==> config.mk <==
export PLATFORM = ihp-sg13g2
export DESIGN_NAME = instr_decode
export DESIGN_NICKNAME = d
export VERILOG_FILES = /design/src/rtl/instr_decode.sv
export SDC_FILE = /design/constraint.sdc
export NUM_CORES = 2
export LEC_CHECK = 0
export BUFFER_PORTS_ARGS = -buffer_cell sg13g2_buf_1
export CAP_MARGIN = 30
export CELL_PAD_IN_SITES_DETAIL_PLACEMENT = 0
export CELL_PAD_IN_SITES_GLOBAL_PLACEMENT = 2
export CORE_MARGIN = 17
export CORE_UTILIZATION = 50
export DETAILED_ROUTE_END_ITERATION = 16
export GPL_ROUTABILITY_DRIVEN = 0
export PLACE_DENSITY_LB_ADDON = 0.1
export SLEW_MARGIN = 0
export SYNTH_ARGS = -nofsm -noshare
export SYNTH_HDL_FRONTEND = slang
export SYNTH_SLANG_ARGS = --single-unit
==> constraint.sdc <==
create_clock -name clk -period 2.4 [get_ports clk]
set_clock_uncertainty 0.05 [all_clocks]
set_input_delay 0.24 -clock clk [delete_from_list [all_inputs] [get_ports clk]]
set_output_delay 0.24 -clock clk [all_outputs]
set_load 0.01 [all_outputs]
==> src/rtl/instr_decode.sv <==
// MIPS32 instruction-decode stage: field split, control generation, immediate
// extension and a 32x32 register file, all registered into the ID/EX boundary.
module instr_decode (
    input  logic        clk,
    input  logic        rst,
    input  logic [31:0] instr,
    input  logic        wb_we,
    input  logic [4:0]  wb_addr,
    input  logic [31:0] wb_data,
    output logic [4:0]  rs_addr,
    output logic [4:0]  rt_addr,
    output logic [4:0]  dest_addr,
    output logic [31:0] rs_data,
    output logic [31:0] rt_data,
    output logic [31:0] imm_ext,
    output logic [4:0]  shamt,
    output logic [3:0]  alu_op,
    output logic        alu_src,
    output logic        reg_write,
    output logic        mem_read,
    output logic        mem_write,
    output logic        mem_to_reg,
    output logic        branch_eq,
    output logic        branch_ne,
    output logic        jump,
    output logic [25:0] jump_target,
    output logic        illegal
);

    localparam logic [3:0] ALU_ADD = 4'd0;
    localparam logic [3:0] ALU_SUB = 4'd1;
    localparam logic [3:0] ALU_AND = 4'd2;
    localparam logic [3:0] ALU_OR  = 4'd3;
    localparam logic [3:0] ALU_XOR = 4'd4;
    localparam logic [3:0] ALU_NOR = 4'd5;
    localparam logic [3:0] ALU_SLT = 4'd6;
    localparam logic [3:0] ALU_SLL = 4'd7;
    localparam logic [3:0] ALU_SRL = 4'd8;
    localparam logic [3:0] ALU_LUI = 4'd9;

    logic [5:0] opcode;
    logic [5:0] funct;
    logic [4:0] dest_raw;
    logic       itype;
    logic       zero_ext;

    logic [31:0] regs_q [32];
    logic [31:0] regs_d [32];

    logic [4:0]  rs_addr_q, rt_addr_q, dest_addr_q, shamt_q;
    logic [4:0]  dest_addr_d;
    logic [31:0] rs_data_q, rt_data_q, imm_ext_q;
    logic [31:0] rs_data_d, rt_data_d, imm_ext_d;
    logic [3:0]  alu_op_q, alu_op_d;
    logic        alu_src_q, alu_src_d, reg_write_q, reg_write_d;
    logic        mem_read_q, mem_read_d, mem_write_q, mem_write_d;
    logic        mem_to_reg_q, mem_to_reg_d;
    logic        branch_eq_q, branch_eq_d, branch_ne_q, branch_ne_d;
    logic        jump_q, jump_d, illegal_q, illegal_d;
    logic [25:0] jump_target_q;

    assign opcode = instr[31:26];
    assign funct  = instr[5:0];

    always_comb begin
        alu_op_d     = ALU_ADD;
        alu_src_d    = 1'b0;
        reg_write_d  = 1'b0;
        mem_read_d   = 1'b0;
        mem_write_d  = 1'b0;
        mem_to_reg_d = 1'b0;
        branch_eq_d  = 1'b0;
        branch_ne_d  = 1'b0;
        jump_d       = 1'b0;
        illegal_d    = 1'b0;
        dest_raw     = 5'd0;
        itype        = 1'b0;
        zero_ext     = 1'b0;
        case (opcode)
            6'h00: begin
                reg_write_d = 1'b1;
                dest_raw    = instr[15:11];
                case (funct)
                    6'h20, 6'h21: alu_op_d = ALU_ADD;
                    6'h22, 6'h23: alu_op_d = ALU_SUB;
                    6'h24:        alu_op_d = ALU_AND;
                    6'h25:        alu_op_d = ALU_OR;
                    6'h26:        alu_op_d = ALU_XOR;
                    6'h27:        alu_op_d = ALU_NOR;
                    6'h2A:        alu_op_d = ALU_SLT;
                    6'h00:        alu_op_d = ALU_SLL;
                    6'h02:        alu_op_d = ALU_SRL;
                    default: begin
                        illegal_d   = 1'b1;
                        reg_write_d = 1'b0;
                    end
                endcase
            end
            6'h08, 6'h09: itype = 1'b1;
            6'h0A: begin itype = 1'b1; alu_op_d = ALU_SLT; end
            6'h0C: begin itype = 1'b1; alu_op_d = ALU_AND; zero_ext = 1'b1; end
            6'h0D: begin itype = 1'b1; alu_op_d = ALU_OR;  zero_ext = 1'b1; end
            6'h0E: begin itype = 1'b1; alu_op_d = ALU_XOR; zero_ext = 1'b1; end
            6'h0F: begin itype = 1'b1; alu_op_d = ALU_LUI; end
            6'h23: begin
                alu_src_d    = 1'b1;
                mem_read_d   = 1'b1;
                mem_to_reg_d = 1'b1;
                reg_write_d  = 1'b1;
                dest_raw     = instr[20:16];
            end
            6'h2B: begin
                alu_src_d   = 1'b1;
                mem_write_d = 1'b1;
            end
            6'h04: begin alu_op_d = ALU_SUB; branch_eq_d = 1'b1; end
            6'h05: begin alu_op_d = ALU_SUB; branch_ne_d = 1'b1; end
            6'h02: jump_d = 1'b1;
            default: illegal_d = 1'b1;
        endcase
        if (itype) begin
            alu_src_d   = 1'b1;
            reg_write_d = 1'b1;
            dest_raw    = instr[20:16];
        end
        // A non-writing instruction must never present a live destination to hazard logic.
        dest_addr_d = reg_write_d ? dest_raw : 5'd0;
        imm_ext_d   = zero_ext ? {16'h0000, instr[15:0]} : {{16{instr[15]}}, instr[15:0]};
    end

    // Write-back lands this edge, so a matching read takes wb_data directly.
    always_comb begin
        regs_d = regs_q;
        if (wb_we && (wb_addr != 5'd0)) begin
            regs_d[wb_addr] = wb_data;
        end
        regs_d[0] = 32'd0;
        rs_data_d = (wb_we && (wb_addr != 5'd0) && (wb_addr == instr[25:21])) ? wb_data
                                                                               : regs_q[instr[25:21]];
        rt_data_d = (wb_we && (wb_addr != 5'd0) && (wb_addr == instr[20:16])) ? wb_data
                                                                               : regs_q[instr[20:16]];
    end

    always_ff @(posedge clk or negedge rst) begin
        if (!rst) begin
            for (int i = 0; i < 32; i++) begin
                regs_q[i] <= 32'd0;
            end
        end else begin
            regs_q <= regs_d;
        end
    end

    always_ff @(posedge clk or negedge rst) begin
        if (!rst) begin
            rs_addr_q     <= 5'd0;
            rt_addr_q     <= 5'd0;
            dest_addr_q   <= 5'd0;
            shamt_q       <= 5'd0;
            rs_data_q     <= 32'd0;
            rt_data_q     <= 32'd0;
            imm_ext_q     <= 32'd0;
            alu_op_q      <= ALU_ADD;
            alu_src_q     <= 1'b0;
            reg_write_q   <= 1'b0;
            mem_read_q    <= 1'b0;
            mem_write_q   <= 1'b0;
            mem_to_reg_q  <= 1'b0;
            branch_eq_q   <= 1'b0;
            branch_ne_q   <= 1'b0;
            jump_q        <= 1'b0;
            jump_target_q <= 26'd0;
            illegal_q     <= 1'b0;
        end else begin
            rs_addr_q     <= instr[25:21];
            rt_addr_q     <= instr[20:16];
            dest_addr_q   <= dest_addr_d;
            shamt_q       <= instr[10:6];
            rs_data_q     <= rs_data_d;
            rt_data_q     <= rt_data_d;
            imm_ext_q     <= imm_ext_d;
            alu_op_q      <= alu_op_d;
            alu_src_q     <= alu_src_d;
            reg_write_q   <= reg_write_d;
            mem_read_q    <= mem_read_d;
            mem_write_q   <= mem_write_d;
            mem_to_reg_q  <= mem_to_reg_d;
            branch_eq_q   <= branch_eq_d;
            branch_ne_q   <= branch_ne_d;
            jump_q        <= jump_d;
            jump_target_q <= instr[25:0];
            illegal_q     <= illegal_d;
        end
    end

    assign rs_addr     = rs_addr_q;
    assign rt_addr     = rt_addr_q;
    assign dest_addr   = dest_addr_q;
    assign shamt       = shamt_q;
    assign rs_data     = rs_data_q;
    assign rt_data     = rt_data_q;
    assign imm_ext     = imm_ext_q;
    assign alu_op      = alu_op_q;
    assign alu_src     = alu_src_q;
    assign reg_write   = reg_write_q;
    assign mem_read    = mem_read_q;
    assign mem_write   = mem_write_q;
    assign mem_to_reg  = mem_to_reg_q;
    assign branch_eq   = branch_eq_q;
    assign branch_ne   = branch_ne_q;
    assign jump        = jump_q;
    assign jump_target = jump_target_q;
    assign illegal     = illegal_q;

endmodule

==> ihp-sg13g2_excerpts/config.mk <==
# Some lines of ihp-sg13g2/config.mk
# The design's config.mk overrides what is set with ?=.
export DONT_USE_CELLS += \
sg13g2_lgcp_1 \
sg13g2_sighold \
sg13g2_slgcp_1 \
sg13g2_dfrbp_2
export IO_PLACER_V ?= Metal2
export IO_PLACER_H ?= Metal3
export CORE_MARGIN ?= 17.5
export PLACE_DENSITY ?= 0.65
export MIN_ROUTING_LAYER    ?= Metal2
export MAX_ROUTING_LAYER    ?= Metal5
==> ihp-sg13g2_excerpts/tech.lef <==
# Some lines of ihp-sg13g2/lef/sg13g2_tech.lef
LAYER Metal1
  TYPE ROUTING ;
  DIRECTION HORIZONTAL ;
  PITCH 0.42 ;
  WIDTH 0.16 ;
END Metal1
LAYER Metal2
  TYPE ROUTING ;
  DIRECTION VERTICAL ;
  PITCH 0.48 ;
  WIDTH 0.20 ;
END Metal2
LAYER Metal3
  TYPE ROUTING ;
  DIRECTION HORIZONTAL ;
  PITCH 0.42 ;
  WIDTH 0.20 ;
END Metal3
LAYER Metal4
  TYPE ROUTING ;
  DIRECTION VERTICAL ;
  PITCH 0.48 ;
  WIDTH 0.20 ;
END Metal4
LAYER Metal5
  TYPE ROUTING ;
  DIRECTION HORIZONTAL ;
  PITCH 0.42 ;
  WIDTH 0.20 ;
END Metal5
# Some lines of ihp-sg13g2/lef/sg13g2_stdcell.lef
SITE CoreSite
  CLASS CORE ;
  SIZE 0.48 BY 3.78 ;
END CoreSite
==> ihp-sg13g2_excerpts/setRC.tcl <==
# Some lines of ihp-sg13g2/setRC.tcl
# kohm/um and pF/um, for estimates until the routed wires are extracted.
set_layer_rc -layer Metal2 -resistance 2.53519E-03 -capacitance 1.69121E-04
set_layer_rc -layer Metal3 -resistance 1.54329E-03 -capacitance 1.82832E-04
set_layer_rc -layer Metal4 -resistance 6.31424E-04 -capacitance 1.66454E-04
set_layer_rc -layer Metal5 -resistance 6.84051E-04 -capacitance 8.57431E-05
set_wire_rc -signal -resistance 2.07259E-03 -capacitance 1.73072E-04
set_wire_rc -clock -resistance 2.48603E-03 -capacitance 1.44812E-04
==> ihp-sg13g2_excerpts/cells.lib <==
/* An excerpt, not the whole library; the values are those that the flow read. It holds, for a
   selection of cell families, the type with the most total area after synthesis. It also covers
   part of the worst setup path after layout. Delay tables are given for some arcs of that path.
   Further tables are examples, with their first few index points only. Everything else is left out.
   */
/* ihp-sg13g2/lib/sg13g2_stdcell_typ_1p20V_25C.lib */
library (sg13g2_stdcell_typ_1p20V_25C) {
  delay_model : table_lookup;
  capacitive_load_unit (1,pf);
  leakage_power_unit : "1pW";
  time_unit : "1ns";
  voltage_unit : "1V";
  nom_temperature : 25;
  nom_voltage : 1.2;
  operating_conditions (sg13g2_stdcell_typ_1p20V_25C) {
    process : 1;
    temperature : 25;
    voltage : 1.2;
  }
  power_lut_template (POWER_7x7ds1) {
    variable_1 : input_transition_time;
    variable_2 : total_output_net_capacitance;
  }
  lu_table_template (TIMING_DELAY_7x7ds1) {
    variable_1 : input_net_transition;
    variable_2 : total_output_net_capacitance;
  }
  power_lut_template (passive_POWER_7x1ds1) {
    variable_1 : input_transition_time;
  }
  cell (sg13g2_buf_2) {
    area : 9.072;
    pin (X) {
      direction : "output";
      function : "A";
      timing () {
        related_pin : "A";
        timing_sense : positive_unate;
        timing_type : combinational;
        cell_rise (TIMING_DELAY_7x7ds1) {
          index_1 ("0.0186, 0.0966, 0.174, 0.3294, 0.6408, 1.263, 2.5074");
          index_2 ("0.001, 0.0468, 0.078, 0.1296, 0.216, 0.36, 0.6");
          values ( \
            "0.0560683, 0.126202, 0.169967, 0.241918, 0.362315, 0.562233, 0.895548", \
            "0.0935084, 0.164723, 0.20844, 0.280341, 0.400506, 0.601202, 0.934418", \
            "0.117733, 0.190429, 0.234213, 0.306203, 0.42641, 0.626761, 0.960431", \
            "0.152792, 0.229717, 0.272788, 0.344359, 0.46425, 0.664215, 0.997503", \
            "0.200937, 0.287749, 0.330368, 0.401223, 0.520785, 0.719891, 1.05289", \
            "0.26609, 0.368462, 0.411913, 0.48229, 0.601108, 0.800279, 1.13212", \
            "0.354724, 0.48041, 0.528316, 0.600564, 0.719995, 0.917843, 1.24889" \
          );
        }
      }
    }
    pin (A) {
      direction : "input";
      capacitance : 0.00261926;
    }
  }
  cell (sg13g2_buf_8) {
    area : 23.5872;
    cell_leakage_power : 692.69;
    pin (X) {
      direction : "output";
      function : "A";
    }
    pin (A) {
      direction : "input";
      capacitance : 0.00856578;
    }
  }
  cell (sg13g2_dfrbpq_1) {
    area : 48.9888;
    cell_leakage_power : 510.516;
    pin (Q) {
      direction : "output";
      function : "IQ";
    }
    pin (CLK) {
      direction : "input";
      capacitance : 0.00276968;
      internal_power () {
        rise_power (passive_POWER_7x1ds1) {
          index_1 ("0.0186, 0.0966, 0.174");
          values ( \
            "0.0110468, 0.0106605, 0.0106869" \
          );
        }
      }
    }
    pin (D) {
      direction : "input";
      capacitance : 0.00141962;
    }
    pin (RESET_B) {
      direction : "input";
      capacitance : 0.00508666;
    }
    ff (IQ,IQN) {
      clear : "RESET_B'";
      clocked_on : "CLK";
      next_state : "D";
    }
  }
  cell (sg13g2_mux2_1) {
    area : 18.144;
    cell_leakage_power : 246.339;
    pin (X) {
      direction : "output";
      function : "(!S*A0)+(S*A1)";
      internal_power () {
        related_pin : "S";
        rise_power (POWER_7x7ds1) {
          index_1 ("0.0186, 0.0966");
          index_2 ("0.001, 0.0234");
          values ( \
            "0.00907677, 0.00945737", \
            "0.00898543, 0.00934673" \
          );
        }
      }
    }
    pin (A0) {
      direction : "input";
      capacitance : 0.00278055;
    }
    pin (A1) {
      direction : "input";
      capacitance : 0.00288461;
    }
    pin (S) {
      direction : "input";
      capacitance : 0.00505031;
    }
  }
  cell (sg13g2_nor2b_1) {
    area : 9.072;
    pin (Y) {
      direction : "output";
      function : "!(A+!B_N)";
      timing () {
        related_pin : "A";
        timing_sense : negative_unate;
        timing_type : combinational;
        cell_rise (TIMING_DELAY_7x7ds1) {
          index_1 ("0.0186, 0.0966, 0.174, 0.3294, 0.6408, 1.263, 2.5074");
          index_2 ("0.001, 0.0234, 0.039, 0.0648, 0.108, 0.18, 0.3");
          values ( \
            "0.035322, 0.168088, 0.258256, 0.406608, 0.655046, 1.06863, 1.75833", \
            "0.0582541, 0.20336, 0.293643, 0.442558, 0.691437, 1.1055, 1.79641", \
            "0.0706163, 0.236802, 0.328509, 0.477004, 0.725775, 1.13966, 1.83025", \
            "0.0874777, 0.29499, 0.396034, 0.549591, 0.798989, 1.21307, 1.90281", \
            "0.110197, 0.382883, 0.507566, 0.682776, 0.945476, 1.363, 2.05223", \
            "0.139934, 0.503086, 0.664438, 0.88547, 1.19399, 1.64713, 2.34657", \
            "0.178388, 0.659803, 0.878622, 1.17002, 1.56731, 2.11396, 2.89765" \
          );
        }
      }
    }
    pin (A) {
      direction : "input";
      capacitance : 0.00292348;
    }
    pin (B_N) {
      direction : "input";
      capacitance : 0.00226593;
    }
  }
  cell (sg13g2_o21ai_1) {
    area : 9.072;
    pin (Y) {
      direction : "output";
      function : "!((A1+A2)*B1)";
      timing () {
        related_pin : "A2";
        timing_sense : negative_unate;
        timing_type : combinational;
        cell_rise (TIMING_DELAY_7x7ds1) {
          index_1 ("0.0186, 0.0966, 0.174, 0.3294, 0.6408, 1.263, 2.5074");
          index_2 ("0.001, 0.0234, 0.039, 0.0648, 0.108, 0.18, 0.3");
          values ( \
            "0.0584838, 0.216364, 0.323736, 0.501108, 0.797254, 1.29094, 2.11355", \
            "0.0878974, 0.251992, 0.359716, 0.537206, 0.834034, 1.32767, 2.1505", \
            "0.108542, 0.286795, 0.394957, 0.572486, 0.869307, 1.3633, 2.186", \
            "0.138326, 0.351492, 0.466028, 0.646014, 0.942668, 1.43697, 2.25916", \
            "0.182284, 0.454787, 0.590403, 0.787454, 1.09313, 1.58775, 2.4096", \
            "0.246029, 0.602823, 0.773941, 1.01491, 1.36082, 1.8818, 2.7062", \
            "0.341258, 0.812032, 1.03885, 1.34698, 1.78162, 2.39048, 3.28783" \
          );
        }
      }
    }
    pin (A1) {
      direction : "input";
      capacitance : 0.00337155;
    }
    pin (A2) {
      direction : "input";
      capacitance : 0.0033406;
    }
    pin (B1) {
      direction : "input";
      capacitance : 0.00320963;
    }
  }
}
* Word-level counts from Yosys, hierarchy flattened
Cells that the tools add are included.
Operators by class: equality and inequality tests 24, magnitude comparators 4, bitwise operators 3, muxes and demuxes 31, reduce and logical (&&, ||, !) cells 14
Operator list (number):
- $bwmux 1024 | 1
- $bmux 32 s5 | 2
- $mux 32 | 8
- $demux 32 s5 | 1
- $eq 6x6->1 const B | 11
- $eq 6x4->1 const B | 7
- $pmux 4 s8 | 1
- $pmux 4 s7 | 1
- $ge 6x6->1 const B | 3
- $not 5->6 | 3
- $eq 6x2->1 const B | 2
- $eq 6x3->1 const B | 2
- $logic_not 6->1 | 2
- $mux 1 | 12
- $reduce_or 12->1 | 1
- $reduce_or 11->1 | 1
- $eq 5x5->1 | 2
- $mux 5 | 2
- $pmux 5 s2 | 1
- $reduce_or 7->1 | 1
- $lt 6x1->1 const B | 1
- $reduce_or 2->1 | 3
- $reduce_bool 5->1 | 1
- $logic_and 1x1->1 | 4
- 2 further kinds | 3
Storage, ports and cells: output and inout bits 155, logic and storage cells 124, input port bits 72, register bits 1146

* Longest topological paths before layout
depth in word-level cells 6, depth in mapped cells 10, depth with buffers taken out 5

* Worst setup path after synthesis
OpenSTA, ideal clock, no wires.
path kind input -> register, from input port wb_addr[3], to register rs_data_q[0], in the netlist rs_data[0], path buffers 5, cell stages on the path 9, setup time 122 ps, arrival time 1147 ps, data required time 2228 ps, setup slack 1081 ps, cell sequence buf_8 -> or3_1 -> buf_4 -> o21ai_1 -> buf_4 -> or4_1 -> buf_8 -> buf_8 -> mux2_1
Between the ends: word-level cells in the longest chain between the ends 4, elaborated cells between the ends (all ways) 5, classes of those cells 1 x eq/ne; 1 x mux; 3 x reduce/logical
RTL lines:
- start: declaration | RTL line 8 | input logic [4:0] wb_addr,
- $reduce_bool 5->1 | RTL line 138 | rs_data_d = (wb_we && (wb_addr != 5'd0) && (wb_addr == instr[25:21])) ? wb_data
- $logic_and 1x1->1 | RTL line 138
- $logic_and 1x1->1 * | RTL line 138
- $mux 32 * | RTL line 138
- via rs_data_d[0] | RTL line 53 | logic [31:0] rs_data_d, rt_data_d, imm_ext_d;
- end signal: assignment | RTL line 179 | rs_data_q <= rs_data_d;
- end: declaration | RTL line 52 | logic [31:0] rs_data_q, rt_data_q, imm_ext_q;
The timed path passes the listed nets; every way through them passes the cells marked *. A chain may end at the register's enable or synchronous reset.

* Final worst setup path
from input port instr[17], to register rt_data_q[1], in the netlist rt_data[1]
Between the ends: word-level cells in the longest chain between the ends 5, elaborated cells between the ends (all ways) 7, classes of those cells 1 x eq/ne; 4 x mux; 1 x bitwise; 1 x reduce/logical
RTL lines:
- start: declaration | RTL line 6 | input logic [31:0] instr,
- $not 5->6 (not written as such) | RTL line 141 | : regs_q[instr[20:16]];
- $bmux 32 s5 | RTL line 141
- $mux 32 (not written as such) (2 in series) | RTL line 141
- $mux 32 * | RTL line 140 | rt_data_d = (wb_we && (wb_addr != 5'd0) && (wb_addr == instr[20:16])) ? wb_data
- via rt_data_d[1] | RTL line 53
- end signal: assignment | RTL line 180 | rt_data_q <= rt_data_d;
- end: declaration | RTL line 52
The timed path passes the listed nets; every way through them passes the cells marked *. The select of a mux whose other input is x is not followed.

* Cells and area after synthesis, for the excerpt's cell types
Instances and area:
- dfrbpq_1 | number 1100, area 53887.7 µm²
- mux2_1 | number 1133, area 20557.2 µm²
- buf_8 | number 108, area 2547.4 µm²
- o21ai_1 | number 123, area 1115.9 µm²
- buf_2 | number 95, area 861.8 µm²
- nor2b_1 | number 53, area 480.8 µm²
- types not in the excerpt (33) | number 1647, area 27900.9 µm²
- total | number 4259, area 107351.7 µm²

* Worst setup path after layout, arc by arc
With extracted wires. A load is pins plus wire; the timer also models wire resistance, so a delay can differ from the table's value at that load.
Launch: path kind input -> register, input arrival 0.2400 ns
Arc by arc:
- dlygate4sd3_1 | timing arc A -> X, transitions fall -> fall, wire delay to the input 0.0000 ns, slew at the input 0.0001 ns, load 0.0045 pF, arc delay 0.3608 ns, arrival at the output 0.6008 ns
- buf_1 | timing arc A -> X, transitions fall -> fall, wire delay to the input 0.0000 ns, slew at the input 0.0409 ns, load 0.0672 pF, arc delay 0.2119 ns, arrival at the output 0.8127 ns
- buf_2 | timing arc A -> X, transitions fall -> fall, wire delay to the input 0.0054 ns, slew at the input 0.2120 ns, load 0.0348 pF, arc delay 0.1776 ns, arrival at the output 0.9957 ns
- buf_1 | timing arc A -> X, transitions fall -> fall, wire delay to the input 0.0005 ns, slew at the input 0.0697 ns, load 0.0318 pF, arc delay 0.1487 ns, arrival at the output 1.1449 ns
- nor2b_1 | timing arc A -> Y, transitions fall -> rise, wire delay to the input 0.0008 ns, slew at the input 0.1044 ns, load 0.0233 pF, arc delay 0.2055 ns, arrival at the output 1.3512 ns
- buf_2 | timing arc A -> X, transitions rise -> rise, wire delay to the input 0.0003 ns, slew at the input 0.2068 ns, load 0.1064 pF, arc delay 0.2776 ns, arrival at the output 1.6292 ns
- a221oi_1 | timing arc A2 -> Y, transitions rise -> fall, wire delay to the input 0.0072 ns, slew at the input 0.2230 ns, load 0.0041 pF, arc delay 0.1402 ns, arrival at the output 1.7766 ns
- o21ai_1 | timing arc A2 -> Y, transitions fall -> rise, wire delay to the input 0.0000 ns, slew at the input 0.0957 ns, load 0.0105 pF, arc delay 0.1568 ns, arrival at the output 1.9334 ns
- nand4_1 | timing arc D -> Y, transitions rise -> fall, wire delay to the input 0.0002 ns, slew at the input 0.1399 ns, load 0.0111 pF, arc delay 0.2021 ns, arrival at the output 2.1357 ns
- nand3_1 | timing arc B -> Y, transitions fall -> rise, wire delay to the input 0.0002 ns, slew at the input 0.1792 ns, load 0.0266 pF, arc delay 0.1831 ns, arrival at the output 2.3190 ns
At the end point: arrival time 2.3200 ns, data required time 2.6169 ns, setup slack 0.2969 ns

==> results.cfg <==
[worst_setup_path]
ff2ff_setup_slack_ps = 1050
critPathCaptureType = flop
r2r_cells = 4
crit_slowest_cell = dlygate4sd3_1
worst-setup-path-type = input port to flop
crit_chain = dlygate4sd3_1, buf_1, buf_2, buf_1, nor2b_1, buf_2, a221oi_1, o21ai_1, nand4_1, nand3_1
crit_buf_inv = 5
slowest_delay_ps = 360
cp.required_ps = 2620
cpLargestDelayFamily = buffers and inverters
r2r_end = rs_data[4]$_DFF_PN0_
critPathMaxFanout = 7
timing.rr.start = regs_q[388]$_DFFE_PN0P_
cp-start-kind = input port
crit_arrival_ps = 2320

[run_status]
status = complete, but fails checks
violations = max-fanout violations

[place]
dp_slack_ps = 168
portBuffers = 226
dp_hpwl_um = 227000

[power_and_ir_drop]
power_leakage_nw = 6800
p_per_area_nw_per_um2 = 463
ir_worst_vdd_uv = 12600
power_mw = 55.7

[logic_synthesis]
ys.flop_type = dfrbpq_1
synthTopCellsByArea = dfrbpq_1 (50%), mux2_1 (19%), mux4_1 (15%)
ys_types = 39
syn_nets = 4331
yosys.area.top_type = dfrbpq_1
synth-seq-cells = 1100
synth_top_area_share_pct = 50.2
synthCells = 4259
seq_area_frac_synth_pct = 50.2
avgSynthCellArea_um2 = 25.2
ys_warn_count = 1
synth_area_um2 = 107000

[sta]
hold_slack_ps = 116
drv_fanout = 1
setup_viol = 0
worst_slew_pin_slew_ps = 904
drv_slew = 0
layout_setup_ws_ps = 297
finalCriticalPeriod_ps = 2100
rsz0062_at_grt = no
max_freq_ghz = 0.475
post-route-period-util_pct = 87.6
fin_tns_setup_ps = 0
slew_headroom_pct = 64.0
hold_viol_final = 0

[routing]
wl_per_cell_um = 58.0
vias_per_cell = 7.83
drc = 0
drtIter0Drc = 2642
final_antenna_net_count = 0
vias = 40100
routed_wl_um = 297000
dr.pass1.iters = 7

[hold_path]
worst_hold_path.endpoint = rs_data[11]$_DFF_PN0_
hp-start = wb_data[11]
hp-class = input port to flop
hold_depth = 3

[final_layout]
regArea_um2 = 53900
multi_input_area_um2 = 45800
final_common_cell = mux2_1
antennaDiodeCount = 0
layout_common_cells = mux2_1 (1133), dfrbpq_1 (1100), buf_1 (865)
top_register = regs_q
largest_register_ffs = 992
area_growth_pct = 11.9
nNetsFinal = 5179
drive_gt1_share_pct = 10.5
fill_cells = 10400

[floorplanning]
die-area_um2 = 247000
die_h_um = 497
ios = 227
num_tap_cells = 0
placeableCoreArea_um2 = 213000
initial_core_util_pct = 50.3
die_w_um = 497
rows = 122

[grt]
antenna_found_initial = 3
grt_max_degree = 17
grt_util_metal4_pct = 0.285
grt.busiest_layer = Metal2
use_metal3_pct = 26.6
overflow = 0
grt_pass1_wl_um = 407000
grt_pass1_vias = 42000
grt_usage_pct = 15.1
gr-usage-metal2_pct = 34.1

[clock_network]
clk_pin_slew_ps = 20
clk_latency_ps = 420
tritoncts = built
cts_root_buffer = buf_16
cts_buffer_depth = 4
cts_resized = 0
htreeDepth = 5
cts_buffers = 187
clock-sinks = 1100

[job]
max_cap_violations = 0
==> timing repair <==
item | CTS | global route
setup buffers | 0 | 0
endpoints found under the hold margin | 67 | 0
hold buffers | 36 | 0
==> layout make-up <==
class                      count  share of cell area, %
clock buffer                 197                   7.44
multi-input combinational   2532                   38.1
sequential                  1100                   44.8
timing repair buffer        1225                   9.30
clock inverter                 1                0.00906
inverter                      61                  0.285
==> where the power goes <==
group / internal (mW) / switching (mW) / total, mW
clock: 11.9 / 5.95 / 17.9
sequential: 29.3 / 1.82 / 31.1
combinational: 3.90 / 2.81 / 6.72
total: 45.1 / 10.6 / 55.7
==> kinds of logic (layout without fill, tap and decap cells) <==
family | Yosys count | count (layout) | synth area share, %
DFF | 1100 | 1100 | 50.2
xor gates and xnor gates | 11 | 11 | 0.149
and+or+nand+nor | 563 | 563 | 4.58
muxes | 1545 | 1545 | 33.8
buffers and inverters | 627 | 1484 | 7.13
AOI/OAI and AO/OA | 413 | 413 | 4.18
==> stage by stage <==
stage	cells	cell area (um^2)	utilization [%]
floorplan	4259	107000	-
global placement	4882	111000	51.8
detailed placement	4882	111000	51.8
CTS	5116	120000	56.3
global route	5116	120000	56.3
finish	5116	120000	56.3
==> cells in the mapped netlist, types with 12 or more instances <==
| cell | n |
|---|---|
| a21oi_1 | 70 |
| a221oi_1 | 88 |
| a22oi_1 | 121 |
| and2_1 | 24 |
| buf_1 | 210 |
| buf_2 | 95 |
| buf_4 | 148 |
| buf_8 | 108 |
| dfrbpq_1 | 1100 |
| inv_1 | 57 |
| mux2_1 | 1133 |
| mux4_1 | 412 |
| nand2_1 | 145 |
| nand2b_1 | 23 |
| nand3_1 | 61 |
| nand4_1 | 31 |
| nor2_1 | 121 |
| nor2b_1 | 53 |
| nor3_1 | 38 |
| nor4_1 | 15 |
| o21ai_1 | 123 |
| or2_1 | 12 |
| or3_1 | 12 |
==> worst max path at each step <==
stage,startpoint,to,slack [ps],cells past startpoint
after global routing,instr[17],rt_data[1]$_DFF_PN0_,270,10
after global placement,instr[23],rs_data[4]$_DFF_PN0_,100,7
final,instr[17],rt_data[1]$_DFF_PN0_,300,10
after detailed placement,instr[23],rs_data[24]$_DFF_PN0_,170,10
after CTS,instr[17],rt_data[1]$_DFF_PN0_,440,10
after floorplan,wb_addr[3],rs_data[0]$_DFF_PN0_,1080,9
==> metal layers <==
| metal | routed length (um) | vias to the layer above | share of wire [%] |
|---|---|---|---|
| Metal4 | 9330 | 18 | 3.1 |
| Metal2 | 142000 | 20100 | 48 |
| Metal1 | - | 18900 | - |
| Metal5 | 298 | - | 0.10 |
| Metal3 | 145000 | 1048 | 49 |
==> worst min-delay path, delay by kind of cell <==
kind,cells,cell delay (ps)
compound gates,1,40
buf+inv,1,170
simple gates,1,90
(Power assumes the default switching activity.)
